**src/rtl/cavlc_pkg.sv**
```systemverilog
// Shared CAVLC level-decode types and constants.
package cavlc_pkg;

   typedef enum logic [1:0] {IDLE, T1, LEVEL, ERR} state_t;

   localparam int unsigned MAX_PREFIX    = 15;
   localparam int unsigned ESC_SUFFIX_14 = 4;
   localparam int unsigned ESC_SUFFIX_15 = 12;

   // |level| above this value grows suffixLength; sl is always >= 1 here
   function automatic logic [13:0] sl_threshold(input logic [2:0] sl);
      return 14'd3 << (sl - 3'd1);
   endfunction

endpackage

```
**src/rtl/cavlc_prefix_finder.sv**
```systemverilog
// Leading-zero counter over the top 16 window bits (level_prefix).
module cavlc_prefix_finder (
   input  logic [15:0] bits,
   output logic [4:0]  count,
   output logic        all_zero
);

   always_comb begin
      count = 5'd16;
      for (int unsigned i = 0; i < 16; i++)
         if (bits[i]) count = 5'(15 - i);
   end

   assign all_zero = (bits == '0);

endmodule

```
**src/rtl/level_decode_param.sv**
```systemverilog
// CAVLC coefficient level decoder: trailing-ones then prefix/suffix coded levels,
// one level per cycle into a single-entry valid/ready output register.
module level_decode_param
   import cavlc_pkg::*;
#(
   parameter int MAX_COEFF = 16,
   parameter int LEVEL_W   = 16,
   parameter int WIN_W     = 32
) (
   input  logic                      Clk,
   input  logic                      Reset,
   input  logic                      Start,
   input  logic [4:0]                TotalCoeff,
   input  logic [1:0]                TrailingOnes,
   input  logic [WIN_W-1:0]          BitstreamShifted,
   output logic [4:0]                NumShift,
   output logic                      ShiftEn,
   output logic signed [LEVEL_W-1:0] LevelOut,
   output logic                      LevelValid,
   input  logic                      LevelReady,
   output logic                      Done,
   output logic                      Error
);

   state_t state_q, state_d;
   logic [2:0] sl_q, sl_d;
   logic [4:0] rem_q, rem_d;
   logic [1:0] t1_q, t1_d;
   logic first_q, first_d, t1s_q, t1s_d;
   logic val_q, val_d, last_q, last_d;
   logic done0_q, done0_d, err_q, err_d;
   logic signed [LEVEL_W-1:0] level_q, level_d;

   logic [4:0] prefix;
   logic       no_one;

   cavlc_prefix_finder u_prefix (
      .bits     (BitstreamShifted[WIN_W-1 -: 16]),
      .count    (prefix),
      .all_zero (no_one)
   );

   logic [3:0]  ssize;
   logic [11:0] suffix;
   logic [13:0] code, mag;
   logic [2:0]  sl_a, sl_up;
   logic signed [LEVEL_W-1:0] mag_s;

   always_comb begin
      if (prefix == 5'd14 && sl_q == '0) ssize = 4'(ESC_SUFFIX_14);
      else if (prefix == 5'(MAX_PREFIX)) ssize = 4'(ESC_SUFFIX_15);
      else                               ssize = {1'b0, sl_q};
      // suffix sits right after the terminating one, right-justified to ssize bits
      suffix = 12'((BitstreamShifted << (prefix + 5'd1)) >> (WIN_W - 12)) >> (4'd12 - ssize);
      code = (14'(prefix[3:0]) << sl_q) + 14'(suffix);
      if (prefix == 5'(MAX_PREFIX) && sl_q == '0) code = code + 14'd15;
      if (first_q && t1s_q) code = code + 14'd2;
      mag   = code[0] ? (code + 14'd1) >> 1 : (code + 14'd2) >> 1;
      mag_s = LEVEL_W'(mag);
      sl_a  = (sl_q == '0) ? 3'd1 : sl_q;
      sl_up = (mag > sl_threshold(sl_a) && sl_a < 3'd6) ? sl_a + 3'd1 : sl_a;
   end

   logic accept, slot_free, active;
   assign accept    = val_q & LevelReady;
   assign slot_free = ~val_q | LevelReady;
   assign active    = rem_q != '0;

   always_comb begin
      state_d  = state_q;
      sl_d     = sl_q;
      rem_d    = rem_q;
      t1_d     = t1_q;
      first_d  = first_q;
      t1s_d    = t1s_q;
      val_d    = val_q & ~LevelReady;
      last_d   = last_q;
      level_d  = level_q;
      done0_d  = 1'b0;
      err_d    = err_q;
      ShiftEn  = 1'b0;
      NumShift = '0;
      case (state_q)
         IDLE: if (Start) begin
            err_d = 1'b0;
            if ({1'b0, TotalCoeff} > 6'(MAX_COEFF) || {3'b0, TrailingOnes} > TotalCoeff) begin
               state_d = ERR;
               err_d   = 1'b1;
            end else if (TotalCoeff == '0) begin
               done0_d = 1'b1;
            end else begin
               state_d = (TrailingOnes != '0) ? T1 : LEVEL;
               rem_d   = TotalCoeff;
               t1_d    = TrailingOnes;
               first_d = 1'b1;
               t1s_d   = TrailingOnes != 2'd3;
               sl_d    = (TotalCoeff > 5'd10 && TrailingOnes != 2'd3) ? 3'd1 : 3'd0;
            end
         end
         T1: if (active && slot_free) begin
            ShiftEn  = 1'b1;
            NumShift = 5'd1;
            val_d    = 1'b1;
            last_d   = rem_q == 5'd1;
            level_d  = BitstreamShifted[WIN_W-1] ? LEVEL_W'('1) : LEVEL_W'(1);
            rem_d    = rem_q - 5'd1;
            t1_d     = t1_q - 2'd1;
            if (t1_q == 2'd1 && rem_q != 5'd1) state_d = LEVEL;
         end else if (accept && last_q) begin
            state_d = IDLE;
         end
         LEVEL: if (active && slot_free) begin
            if (no_one) begin
               state_d = ERR;
               err_d   = 1'b1;
            end else begin
               ShiftEn  = 1'b1;
               NumShift = prefix + 5'd1 + {1'b0, ssize};
               val_d    = 1'b1;
               last_d   = rem_q == 5'd1;
               level_d  = code[0] ? -mag_s : mag_s;
               rem_d    = rem_q - 5'd1;
               first_d  = 1'b0;
               sl_d     = sl_up;
            end
         end else if (accept && last_q) begin
            state_d = IDLE;
         end
         default: state_d = IDLE;
      endcase
   end

   always_ff @(posedge Clk or posedge Reset) begin
      if (Reset) begin
         state_q <= IDLE;
         sl_q    <= '0;
         rem_q   <= '0;
         t1_q    <= '0;
         first_q <= 1'b0;
         t1s_q   <= 1'b0;
         val_q   <= 1'b0;
         last_q  <= 1'b0;
         level_q <= '0;
         done0_q <= 1'b0;
         err_q   <= 1'b0;
      end else begin
         state_q <= state_d;
         sl_q    <= sl_d;
         rem_q   <= rem_d;
         t1_q    <= t1_d;
         first_q <= first_d;
         t1s_q   <= t1s_d;
         val_q   <= val_d;
         last_q  <= last_d;
         level_q <= level_d;
         done0_q <= done0_d;
         err_q   <= err_d;
      end
   end

   assign LevelOut   = level_q;
   assign LevelValid = val_q;
   assign Error      = err_q;
   assign Done       = done0_q | (accept & last_q);

endmodule

```
**config.mk**
```make
export PLATFORM = asap7
export DESIGN_NAME = level_decode_param
export DESIGN_NICKNAME = d
export VERILOG_FILES = /design/src/rtl/cavlc_pkg.sv /design/src/rtl/cavlc_prefix_finder.sv /design/src/rtl/level_decode_param.sv
export SDC_FILE = /design/constraint.sdc
export NUM_CORES = 1
export LEC_CHECK = 0
export BUFFER_PORTS_ARGS = -buffer_cell BUFx3_ASAP7_75t_R
export CORE_ASPECT_RATIO = 0.9
export CORE_MARGIN = 1
export CORE_UTILIZATION = 50
export CORNER = TC
export DETAILED_ROUTE_END_ITERATION = 8
export HOLD_SLACK_MARGIN = 10.0
export PLACE_DENSITY = 0.71
export SLEW_MARGIN = 20
export SYNTH_ARGS = -nofsm -noshare
export SYNTH_HDL_FRONTEND = slang
export SYNTH_SLANG_ARGS = --single-unit
```
**constraint.sdc**
```tcl
# times in ps, capacitances in fF
create_clock -name Clk -period 1818 [get_ports Clk]
set_input_delay 454.5 -clock Clk [delete_from_list [all_inputs] [get_ports Clk]]
set_output_delay 454.5 -clock Clk [all_outputs]
set_load 1 [all_outputs]
```
# Yosys cells after proc, flatten, opt, wreduce, memory -nomap -nowiden
# Cells that the tools add are included.
[op_classes]
eq_ne = 18
n_reduce_logical = 26
add_sub_neg = 13
shift = 4
mux = 89
bitwise = 9
n_lt_le_gt_ge = 5
[ops]
columns = ["operator", "n"]
rows = [
  ["two-way mux 5 bit", 24],
  ["two-way mux 16 bit", 5],
  ["case mux 16 bit (2 select lines)", 1],
  ["left shift 32 x 5 -> 32 bit", 1],
  ["adder 14 x 2 -> 14 bit (second input constant)", 2],
  ["two-way mux 14 bit", 2],
  ["two-way mux 2 bit", 13],
  ["two-way mux 1 bit", 24],
  ["two-way mux 3 bit", 7],
  ["zero test 16 bit", 1],
  ["inequality test 2 bit (second input constant)", 8],
  ["negation 13 -> 16 bit", 1],
  ["AND reduction 4 bit", 4],
  ["case mux 5 bit (3 select lines)", 1],
  ["adder 14 x 1 -> 14 bit (second input constant)", 1],
  ["adder 14 x 12 -> 14 bit", 1],
  ["adder 14 x 4 -> 14 bit (second input constant)", 1],
  ["> comparator 13 x 14 -> 1 bit", 1],
  ["left shift 2 x 3 -> 14 bit (first input constant)", 1],
  ["left shift 4 x 3 -> 14 bit", 1],
  ["two-way mux 13 bit", 1],
  ["right shift 12 x 4 -> 12 bit", 1],
  ["equality test 5 x 4 -> 1 bit (second input constant)", 2],
  ["case mux 1 bit (2 select lines)", 5],
  ["other kinds (35)", 55],
]
[totals]
output_inout_bits = 25
in_bits = 43
regBits = 34
word_cells = 175

# Depth between registers and ports, before layout
# Gate-level depths: netlist (run 1).
[logic_depth]
ltp_word = 34
depth_mapped = 32
mapped_depth_nobuf = 29

# Hierarchy
# Synthesis (run 1) repeated with hierarchy kept, for this count alone.
[unflattened]
hier_cells = 906
hier_area_um2 = 100.631
[modules_own_cells]
columns = ["mod", "n_inst", "cells_each", "area_per_inst_um2", "seq_area_each_um2"]
rows = [
  ["level_decode_param", 1, 869, 97.496, 11.751],
  ["cavlc_prefix_finder", 1, 37, 3.135, 0.000],
]

# Worst setup path after synthesis (run 1)
# No wires, ideal clock.
[synth_timing]
kind = "input -> register"
start = "in BitstreamShifted[16]"
end = "reg sl_q[1]"
t_arrival_ps = 1415.1
cell_stages = 31
path_slack_ps = 381.2
setup_ps = 21.7
t_required_ps = 1796.3
n_path_buf = 2
path_cell_list = "BUFx3 > OR4x2 > AND3x2 > OA21x2 > OR4x1 > NAND2x2 > INVx4 > BUFx12f > AOI21x1 > AO32x1 > AOI221x1 > AO221x1 > OR4x1 > AND2x2 > INVx1 > FAx1 > OA21x2 > AO221x1 > AO31x2 > MAJx2 > MAJx2 > AO21x1 > OAI21x1 > FAx1 > OA211x2 > INVx1 > AND3x1 > AND4x2 > OAI21x1 > NAND3x1 > OA222x2"
[synth_between]
elab_chain_cells = 34
word_cells_on_any_way = 44
cone_classes = "add/sub: 7; order compare: 1; eq/ne: 3; shift: 3; mux: 25; reduce/logical: 5"
[synth_rtl]
columns = ["item", "line", "text"]
rows = [
  ["start, declared", "level_decode_param.sv:15", "input logic [WIN_W-1:0] BitstreamShifted,"],
  ["branches (longest 34 deep; another with two-way mux 5 bit)", "--", ""],
  ["end signal, assigned", "level_decode_param.sv:148", "sl_q <= sl_d;"],
  ["end, declared", "level_decode_param.sv:26", "logic [2:0] sl_q, sl_d;"],
]
# Parallel ways; which one is timed is not known. The select of a mux whose other input is x is not followed.
# A chain may end at the register's enable or synchronous reset.

# Final worst setup path (run 1)
[layout_timing]
start = "in BitstreamShifted[30]"
end = "reg sl_q[1]"
[layout_between]
elab_chain_cells = 20
word_cells_on_any_way = 30
cone_classes = "add/sub: 7; order compare: 1; eq/ne: 3; shift: 3; mux: 11; reduce/logical: 5"
[layout_rtl]
columns = ["item"]
rows = [
  ["branches (longest 20 deep; another with adder 14 x 12 -> 14 bit)"],
]
# Parallel ways; which one is timed is not known. The select of a mux whose other input is x is not followed.

==> results of run 1 <==
[power breakdown]
group          leakage (uW)  switching [uW]  internal [uW]
Sequential          0.00543            11.6           34.3
Clock               0.00111            8.07           7.78
Combinational        0.0893             141            130
[placed cells by master (no fill, tap or decap), drive strengths merged, types with 10 or more instances in the layout]
cell	n
NAND2	66
AO32	20
AND4	26
XOR2	11
DFFASRHQN	31
AOI22	10
AO221	16
OR3	44
TIEHI	31
OA31	11
AOI21	37
NOR2	45
OAI21	18
BUF	75
OR4	34
AND2	72
NAND3	10
AO21	100
OA211	29
XNOR2	39
INV	74
OA21	48
AND3	54
OR2	37
AO31	10
AND5	11
[through the flow]
step	cells	util	hold slack (ps)	power (uW)
final	1115	0.542	60.7	333
after floorplan	988	-	57.6	283
after detailed placement	1107	0.538	60.5	315
after global routing	1115	0.542	62.0	345
after global placement	1107	0.538	60.7	314
after CTS	1115	0.542	60.4	331
[flip-flops by register name, summed over array words and instances, names as in the netlist, 2 cells and up]
| register | flops |
|---|---|
| t1_q | 2 |
| sl_q | 3 |
| rem_q | 5 |
| LevelOut | 13 |
| state_q | 2 |
[cells in the mapped netlist (5+ instances only)]
master	count
NAND3x1	10
AO21x1	100
AO31x2	10
NOR3x1	8
AO22x1	6
OR4x1	32
AOI211x1	8
DFFASRHQNx1	31
XOR2x2	10
OA31x2	11
NAND2x1	62
BUFx2	37
OR2x2	37
AND5x1	10
AND4x1	24
XNOR2x2	29
OAI21x1	18
INVx1	71
AND3x1	51
AOI221x1	6
AOI21x1	37
AOI22x1	10
BUFx3	10
AND2x2	71
OA21x2	48
XNOR2x1	10
OR3x1	44
OA211x2	29
AO211x2	6
MAJx2	5
AO32x1	20
NOR2x1	42
AO221x1	16
[path summary, 6_finish.rpt]
path	start	to	cells after the start
worst min register to register	Error	Error	1
min in group asynchronous	Reset	LevelOut[2]	3
worst min-delay path	Error	Error	1
max in group asynchronous	Reset	t1_q[0]	3
worst max register to register	sl_q[0]	sl_q[1]	25
worst max-delay path	BitstreamShifted[30]	sl_q[1]	28
[cells by family after synthesis]
logic type      after synthesis
other cells                   1
simple gates                410
flops                        31
buf+inv                     124
fa+ha+maj                     9
compound gates              333
xor+xnor                     50
[cell type report]
class,count,area [sq um],area share
Clock inverter,2,0.175,0.00151
Sequential cell,31,11.8,0.102
Tie cell,31,1.36,0.0117
Inverter,72,3.19,0.0276
Multi-Input combinational cell,802,89.4,0.773
Timing Repair Buffer,69,6.04,0.0522
Tap cell,102,2.97,0.0257
Clock buffer,6,0.714,0.00618
[routing by layer]
| layer | vias up | routed length [um] | track usage |
|---|---|---|---|
| M7 | - | 0 | 0 |
| M6 | 0 | 0 | 0 |
| M5 | 0 | 53 | 0.0161 |
| M1 | 3597 | - | - |
| M4 | 58 | 401 | 0.0300 |
| M2 | 5242 | 1060 | 0.305 |
| M3 | 802 | 1240 | 0.208 |
==> reports/qor.txt, run 1 <==
Largest cells by area after synthesis: DFFASRHQNx1 (11%), AO21x1 (8.0%), AND2x2 (5.7%)
Status: finished clean
Crit path buf inv count: 3
CP endpoint kind: flop
RSZ-0062 raised after global routing: no
Syn Inst Count: 958
Simple-gate area share of the yosys netlist: 0.362
Fillers: 1201
DP Area: 115 sq um
Final WS setup: 258 ps
PwrDens: 2880 mW/mm^2
Global placer's final weighted congestion: 0.620
I/O Buffers: 67
FP Rows: 51
R2R Setup Slk: 720 ps
Lkg Pwr: 0.0959 uW
Max VDD drop: 1.09 mV
Seq/Total Area, Yosys: 0.108
Post-route cell area: 116 sq um
Layout Skew: 4.05 ps
Die width: 17.5 um
Distinct cell type count after synthesis: 54
Core area: 213 sq um
Routed Antenna Nets: 0
PostCTS Resize Cnt: 0
Final setup viols: 0
Setup CP Type: in -> reg
Worst-skew pair later-pin latency: 57 ps
Area grow syn2layout: 6.27%
Max_cap viols: 0
Num Clock Sinks: 31
Post-CTS Setup Inserts: 0
Startpoint types: input port
DR vias/cell: 8.70
Largest family of logic cells by synthesized area: compound AO/OA/AOI/OAI gates
DRT Wirelength: 2760 um
Setup TNS: 0 ps
Rel. slew slack: 0.381
H-tree depth: 2
Critical Path Fanout Max: 22
Clk slew on worst S/H paths: 21 ps
XOR/XNOR Fraction of Synth Area: 0.0752
First-pass GRT wire length: 4270 um
Cell family with most CP delay: compound AO/OA/AOI/OAI gates
Worst Tran Pin Value: 198 ps
DR vias: 9699
Final hold vios: 0
Ys async rst share: 1.00
Die area: 281 sq um
Initial DRT Pass Iterations: 4
Antenna diodes: 0
Initial DRC Count: 294
CTS buffer count: 5
Slowest stage cell, crit path: OR3x1
Mapped Area: 109 sq um
Cts hold-fix bufs: 0
Area share of fa/ha/maj cells after synthesis: 0.0135
Overall routing resource usage: 0.114
YS warnings: 1
TritonCTS clock tree: built
Fraction of layout cells with a size suffix above 1: 0.351
Grt total ovfl: 0
Post-Syn Area per Cell: 0.114 sq um
HP Class: reg -> reg
Arr. time, crit path: 1600 ps
Largest net degree at the start of global routing: 46
Max frequency: 641 MHz
Initial Utilization: 0.510
DPL Wire Length: 2180 um
Synth area leader: DFFASRHQNx1
Die extent in y: 16.0 um
Vias in the first global route: 8346
Max clock buf depth: 2
Boundary Pins: 68
DR WL/cell: 2.47 um
WP data required: 1858 ps
Fin. max-slew vios: 0
Most used DFF post-synth: DFFASRHQNx1
Nets: 1059
Post-Place Setup Slack: 215 ps
Flops & latches, synth: 31
Tmin final: 1560 ps
Root buffer cell: BUFx4
Post-synth top area share: 0.108
Remaining DRCs: 0
Tcrit/Tclk final: 0.858
Compound-gate portion of the synthesized area: 0.371
Largest stage delay, worst path: 118 ps
(Power assumes the default switching activity.)
==> run 2, diff against run 1 <==
--- a/config.mk
+++ b/config.mk
@@ -5,6 +5,7 @@
 export SDC_FILE = /design/constraint.sdc
 export NUM_CORES = 1
 export LEC_CHECK = 0
+export ABC_CLOCK_PERIOD_IN_PS = 1818
 export BUFFER_PORTS_ARGS = -buffer_cell BUFx3_ASAP7_75t_R
 export CORE_ASPECT_RATIO = 0.9
 export CORE_MARGIN = 1
@@ -12,8 +13,10 @@
 export CORNER = TC
 export DETAILED_ROUTE_END_ITERATION = 8
 export HOLD_SLACK_MARGIN = 10.0
-export PLACE_DENSITY = 0.71
+export PLACE_DENSITY = 0.72
 export SLEW_MARGIN = 20
 export SYNTH_ARGS = -nofsm -noshare
 export SYNTH_HDL_FRONTEND = slang
+export SYNTH_HIERARCHICAL = 1
+export SYNTH_MINIMUM_KEEP_SIZE = 0
 export SYNTH_SLANG_ARGS = --single-unit
==> run 2 against run 1 <==
Net effect: combinational power increased by 13%; sequential share of layout area increased by 0.77 points; final area decreased by 7.0%; final cell count decreased by 5.2%; count of clock-buffer cells in the layout increased by 2.
==> reports/qor.txt, run 2 <==
Boundary Pins: 68 (unchanged)
Max clock buf depth: 2 (unchanged)
Die extent in y: 15.5 um (was 16.0 um)
Worst-skew pair later-pin latency: 56 ps (was 57 ps)
Largest net degree at the start of global routing: 66 (was 46)
Clk slew on worst S/H paths: 21 ps (about the same)
Synth cell count leaders: OA211x2 (93), OR3x1 (88), INVx1 (69) (was AO21x1 (100), AND2x2 (71), INVx1 (71))
Root buffer cell: BUFx4 (unchanged)
Psw: 178 uW (was 161 uW)
WP data required: 1866 ps (was 1858 ps)
Clk pwr share: 0.041 (was 0.048)
DRT Wirelength: 2440 um (was 2760 um)
HP Class: reg -> reg (unchanged)
Tmin final: 1619 ps (was 1560 ps)
Final hold vios: 0 (unchanged)
Combinational share of power: 0.826 (was 0.815)
Final WS setup: 199 ps (was 258 ps)
Cts hold-fix bufs: 0 (unchanged)
Routed Antenna Nets: 0 (unchanged)
Overall routing resource usage: 0.109 (was 0.114)
Lkg Pwr: 0.0913 uW (was 0.0959 uW)
M4 Use GR: 0.0256 (was 0.0300)
Area grow syn2layout: 6.84% (was 6.27%)
H-tree depth: 2 (unchanged)
PostCTS Resize Cnt: 0 (unchanged)
Syn Inst Count: 906 (was 958)
Nets: 1003 (was 1059)
Global placer's final weighted congestion: 0.622 (was 0.620)
Initial DRC Count: 306 (was 294)
DR vias/cell: 8.66 (was 8.70)
DPL Wire Length: 1930 um (was 2180 um)
Most common cell in the netlist: OA211x2 (was AO21x1)
Largest register FFs: 13 (unchanged)
Most used routing layer: M2 (unchanged)
Net Sw Frac: 0.481 (was 0.482)
Largest family of logic cells by synthesized area: compound AO/OA/AOI/OAI gates (unchanged)
Initial DRT Pass Iterations: 4 (unchanged)
Fraction of layout cells with a size suffix above 1: 0.440 (was 0.351)
Most used cell, CP: OA211x2
CP endpoint kind: flop (unchanged)
DR WL/cell: 2.31 um (was 2.47 um)
Setup TNS: 0 ps (unchanged)
M3 Use GR: 0.204 (was 0.208)
M2 WL: 950 um (was 1060 um)
YS warnings: 33 (was 1)
Largest cells by area after synthesis: DFFASRHQNx1 (12%), OA211x2 (11%), OR3x1 (7.6%) (was DFFASRHQNx1 (11%), AO21x1 (8.0%), AND2x2 (5.7%))
Fin. max-slew vios: 0 (unchanged)
Antenna diodes: 0 (unchanged)
Area share of fa/ha/maj cells after synthesis: 0.0132 (was 0.0135)
Startpoint types: input port (unchanged)
Compound-gate portion of the synthesized area: 0.386 (was 0.371)
Setup CP Type: in -> reg (unchanged)
I/O Buffers: 67 (unchanged)
Simple-gate area share of the yosys netlist: 0.341 (was 0.362)
Grt total ovfl: 0 (unchanged)
Tcrit/Tclk final: 0.891 (was 0.858)
Ys async rst share: 1.00 (unchanged)
DR vias: 9150 (was 9699)
Post-CTS Setup Inserts: 0 (unchanged)
Flops & latches, synth: 31 (unchanged)
CTS buffer count: 5 (unchanged)
FP Rows: 49 (was 51)
Core area: 197 sq um (was 213 sq um)
Commonest non-fill, non-tap cell in the layout: OA211x2 (was AO21x1)
Hold slack: 55.5 ps (was 60.7 ps)
Synth area leader: DFFASRHQNx1 (unchanged)
Status: finished clean (unchanged)
Fillers: 1131 (was 1201)
Max frequency: 618 MHz (was 641 MHz)
Vias in the first global route: 7819 (was 8346)
Remaining DRCs: 0 (unchanged)
Most frequent cells in the layout: OA211x2 (93), OR3x1 (88), BUFx3 (70) (was AO21x1 (100), INVx1 (71), AND2x2 (71))
Arr. time, crit path: 1667 ps (was 1600 ps)
Post-Place Setup Slack: 162 ps (was 215 ps)
RSZ-0062 raised after global routing: no (unchanged)
Worst Tran Pin Value: 222 ps (was 198 ps)
Die width: 17.0 um (was 17.5 um)
Internal power: 192 uW (was 172 uW)
Critical Path Fanout Max: 65 (was 22)
Max VDD drop: 1.33 mV (was 1.09 mV)
DR WL M4: 299 um (was 401 um)
Mapped Area: 101 sq um (was 109 sq um)
Num Clock Sinks: 31 (unchanged)
WL M3: 1150 um (was 1240 um)
Most used DFF post-synth: DFFASRHQNx1 (unchanged)
Final setup viols: 0 (unchanged)
TritonCTS clock tree: built (unchanged)
Post-Syn Area per Cell: 0.111 sq um (was 0.114 sq um)
Total power: 371 uW (was 333 uW)
Seq/Total Area, Yosys: 0.117 (was 0.108)
Rel. slew slack: 0.307 (was 0.381)
Sequential share of power: 0.132 (was 0.138)
PwrDens: 3450 mW/mm^2 (was 2880 mW/mm^2)
XOR/XNOR Fraction of Synth Area: 0.0701 (was 0.0752)
Slowest stage cell, crit path: INVx2 (was OR3x1)
Die area: 262 sq um (was 281 sq um)
Distinct cell type count after synthesis: 45 (was 54)
Layout Skew: 4.02 ps (was 4.05 ps)
First-pass GRT wire length: 3850 um (was 4270 um)
Initial Utilization: 0.510 (about the same)
Largest stage delay, worst path: 109 ps (was 118 ps)
Post-synth top area share: 0.117 (was 0.108)
Max_cap viols: 0 (unchanged)
M2 usage: 0.288 (was 0.305)
run 2: final timing paths:
path	from	to	slack, ps	cells past startpoint
max	BitstreamShifted[18]	sl_q[0]	199	31
min	last_q	last_q	56	1
max reg2reg	sl_q[0]	sl_q[0]	784	25
min reg2reg	last_q	last_q	56	1
max in group asynchronous	Reset	rem_q[1]	1357	3
min in group asynchronous	Reset	LevelOut[6]	426	3
run 2: routing by layer:
metal | part of all wire | up-vias
M6 | 0 | 0
M7 | 0 | -
M1 | - | 3439
M3 | 0.47 | 683
M4 | 0.12 | 62
M5 | 0.019 | 2
M2 | 0.39 | 4964
run 2: power groups by stage:
stage	Clock, uW	Combinational (uW)	Sequential (uW)
after global routing	16.2	320	49.9
final	15.4	307	49.0
after global placement	0	302	49.4
after floorplan	0	275	42.8
after detailed placement	0	304	49.6
after CTS	15.5	305	49.0
run 2: logic make-up (layout without fill, tap and decap cells):
group | Yosys count | after routing
buffers and inverters | 124 | 147
XOR/XNOR | 44 | 44
other | 1 | 31
adder cells (fa/ha/maj) | 9 | 9
AND/OR/NAND/NOR | 372 | 372
AO/OA/AOI/OAI | 325 | 325
flip-flops | 31 | 31
run 2: layout make-up:
| type | count | area [sq um] | share of cell area |
|---|---|---|---|
| Inverter | 69 | 3.03 | 0.0282 |
| Tap cell | 98 | 2.86 | 0.0266 |
| Timing Repair Buffer | 70 | 6.12 | 0.0570 |
| Tie cell | 31 | 1.36 | 0.0126 |
| Multi-Input combinational cell | 750 | 81.5 | 0.758 |
| Clock buffer | 8 | 0.860 | 0.00800 |
| Sequential cell | 31 | 11.8 | 0.109 |
run 2: through the flow:
stage	cells	instance area [sq um]	util
6_report	1057	108	0.545
5_1_grt	1057	108	0.545
4_1_cts	1057	108	0.545
3_5_place_dp	1049	107	0.541
3_3_place_gp	1049	107	0.541
2_1_floorplan	936	102	-
run 2: critical path: cells and delay by family:
| family | cells | cell delay, ps |
|---|---|---|
| compound gates | 15 | 586 |
| buf+inv | 4 | 166 |
| xor+xnor | 1 | 40 |
| fa+ha+maj | 4 | 152 |
| simple gates | 7 | 242 |
==> run 3, diff against run 2 <==
--- a/config.mk
+++ b/config.mk
@@ -5,15 +5,15 @@
 export SDC_FILE = /design/constraint.sdc
 export NUM_CORES = 1
 export LEC_CHECK = 0
-export ABC_CLOCK_PERIOD_IN_PS = 1818
+export ABC_CLOCK_PERIOD_IN_PS = 1520
 export BUFFER_PORTS_ARGS = -buffer_cell BUFx3_ASAP7_75t_R
 export CORE_ASPECT_RATIO = 0.9
 export CORE_MARGIN = 1
-export CORE_UTILIZATION = 50
+export CORE_UTILIZATION = 42
 export CORNER = TC
 export DETAILED_ROUTE_END_ITERATION = 8
 export HOLD_SLACK_MARGIN = 10.0
-export PLACE_DENSITY = 0.72
+export PLACE_DENSITY = 0.63
 export SLEW_MARGIN = 20
 export SYNTH_ARGS = -nofsm -noshare
 export SYNTH_HDL_FRONTEND = slang
==> constraint.sdc (replaced) <==
# times in ps, capacitances in fF
create_clock -name Clk -period 1520 [get_ports Clk]
set_input_delay 380 -clock Clk [delete_from_list [all_inputs] [get_ports Clk]]
set_output_delay 380 -clock Clk [all_outputs]
set_load 1 [all_outputs]
==> run 3 against run 2 <==
Net effect: critical path type unchanged; sequential share of layout area decreased by 0.11 points; flip-flop and latch count unchanged; global-route usage decreased by 1.2 points; sequential power increased by 20%; hold slack improved by 2.1 ps; clock skew increased by 0.066 ps; via count increased by 0.84%; routed wire length increased by 5.2%; count of clock-buffer cells in the layout unchanged; clock power increased by 25%.
==> reports/qor.txt, run 3 (synthesis results as in run 2) <==
Status: finished clean (unchanged)
Max_cap viols: 0 (unchanged)
Grt total ovfl: 0 (unchanged)
Final setup viols: 0 (unchanged)
Largest net degree at the start of global routing: 33 (was 66)
First-pass GRT wire length: 4020 um (was 3850 um)
Cell family with most CP delay: compound AO/OA/AOI/OAI gates (unchanged)
RR Startpoint: sl_q[0] (unchanged)
Max frequency: 690 MHz
DRT Wirelength: 2570 um (was 2440 um)
Largest register FFs: 13 (unchanged)
CP endpoint kind: flop (unchanged)
DR vias/cell: 8.59 (was 8.66)
Setup CP Type: in -> reg (unchanged)
Die area: 306 sq um (was 262 sq um)
Initial DRC Count: 333 (was 306)
Root buffer cell: BUFx4 (unchanged)
I/O Buffers: 67 (unchanged)
Setup TNS: 0 ps (unchanged)
Fin. max-slew vios: 0 (unchanged)
Core area: 237 sq um (was 197 sq um)
Overall routing resource usage: 0.0973 (was 0.109)
Num Clock Sinks: 31 (unchanged)
Cts hold-fix bufs: 0 (unchanged)
Worst-skew pair later-pin latency: 55 ps (was 56 ps)
Fraction of layout cells with a size suffix above 1: 0.444 (was 0.440)
Initial DRT Pass Iterations: 4 (unchanged)
Crit path buf inv count: 5 (was 4)
Sequential share of power: 0.131 (was 0.132)
Net Sw Frac: 0.481 (about the same)
Most frequent cells in the layout: OA211x2 (93), OR3x1 (88), BUFx3 (75) (was OA211x2 (93), OR3x1 (88), BUFx3 (70))
Max VDD drop: 1.75 mV (was 1.33 mV)
RSZ-0062 raised after global routing: no (unchanged)
Critical Path Fanout Max: 32 (was 65)
Die width: 18.3 um (was 17.0 um)
Rel. slew slack: 0.424 (was 0.307)
Global placer's final weighted congestion: 0.645 (was 0.622)
Clk slew on worst S/H paths: 20 ps (was 21 ps)
Commonest non-fill, non-tap cell in the layout: OA211x2 (unchanged)
Psw: 215 uW (was 178 uW)
CP startpoint: BitstreamShifted[20] (was BitstreamShifted[18])
DPL Wire Length: 2050 um (was 1930 um)
Internal power: 232 uW (was 192 uW)
Hold path startpoint: LevelOut[4] (was last_q)
WP data required: 1569 ps (was 1866 ps)
Slowest stage cell, crit path: INVx1 (was INVx2)
Largest stage delay, worst path: 88 ps (was 109 ps)
DR vias: 9227 (was 9150)
Lkg Pwr: 0.0928 uW (was 0.0913 uW)
Die extent in y: 16.7 um (was 15.5 um)
Vias in the first global route: 8006 (was 7819)
Max clock buf depth: 2 (unchanged)
Final hold vios: 0 (unchanged)
CTS buffer count: 5 (unchanged)
Tcrit/Tclk final: 0.954
Boundary Pins: 68 (unchanged)
Antenna diodes: 0 (unchanged)
Clk pwr share: 0.043 (was 0.041)
PwrDens: 4110 mW/mm^2 (was 3450 mW/mm^2)
Initial Utilization: 0.425 (was 0.510)
HP Class: reg -> reg (unchanged)
Post-CTS Setup Inserts: 0 (unchanged)
H-tree depth: 2 (unchanged)
Nets: 1010 (was 1003)
Hold slack: 57.6 ps (was 55.5 ps)
Combinational share of power: 0.826 (about the same)
TritonCTS clock tree: built (unchanged)
PostCTS Resize Cnt: 0 (unchanged)
DR WL/cell: 2.39 um (was 2.31 um)
Remaining DRCs: 0 (unchanged)
Routed Antenna Nets: 0 (unchanged)
Tmin final: 1450 ps
Layout Skew: 4.09 ps (was 4.02 ps)
FP Rows: 54 (was 49)
Worst Tran Pin Value: 184 ps (was 222 ps)
Area grow syn2layout: 7.92% (was 6.84%)
Arr. time, crit path: 1499 ps (was 1667 ps)
Startpoint types: input port (unchanged)
==> run 3: cell count changes in the layout (fill, tap and decap cells not counted), sizes merged <==
cell  previous run  this run
BUF             78        85
==> run 3: worst paths after layout <==
check | to | slack (ps) | cells past startpoint
max in group asynchronous | t1_q[1] | 1132 | 3
max reg2reg | sl_q[0] | 511 | 25
min reg2reg | LevelOut[4] | 58 | 1
min | LevelOut[4] | 58 | 1
max | sl_q[0] | 70 | 31
min in group asynchronous | LevelOut[6] | 353 | 3
==> run 3: worst reg2reg max path, delay by kind of cell, from the launching register on <==
kind	cells	stage delay [ps]
AO/OA/AOI/OAI	12	395
AND/OR/NAND/NOR	5	188
adder cells (fa/ha/maj)	4	148
flip-flops	1	131
XOR/XNOR	2	107
buffers and inverters	2	38
==> run 3: layer usage <==
layer | track usage | vias to the layer above | routed length, um
M1 | - | 3453 | -
M2 | 0.254 | 5072 | 1040
M3 | 0.187 | 629 | 1210
M4 | 0.0184 | 71 | 269
M5 | 0.0131 | 2 | 57
M6 | 0 | 0 | 1
M7 | 0 | - | 0
==> run 3: per-stage QoR <==
step / utilization / instance area (sq um) / worst slack, ps / std cells / power [uW]
after floorplan: - / 102 / 102 / 936 / 380
after global placement: 0.454 / 108 / 32.9 / 1066 / 424
after detailed placement: 0.454 / 108 / 25.8 / 1066 / 425
after CTS: 0.458 / 109 / 83.8 / 1074 / 445
after global routing: 0.458 / 109 / 37.3 / 1074 / 465
final: 0.458 / 109 / 69.7 / 1074 / 447
==> run 3: power by group through the flow <==
| stage | Combinational (uW) | Clock, uW | Sequential, uW |
|---|---|---|---|
| finish | 369 | 19.2 | 58.6 |
| floorplan | 329 | 0 | 51.2 |
| global route | 385 | 20.5 | 59.7 |
| CTS | 367 | 19.6 | 58.5 |
| detailed placement | 366 | 0 | 59.3 |
| global placement | 365 | 0 | 58.9 |
==> run 3: area by class of cell <==
class	count	area (sq um)
Clock buffer	8	0.933
Fill cell	1302	128
Inverter	69	3.03
Multi-Input combinational cell	750	81.5
Sequential cell	31	11.8
Tap cell	108	3.15
Tie cell	31	1.36
Timing Repair Buffer	77	6.85
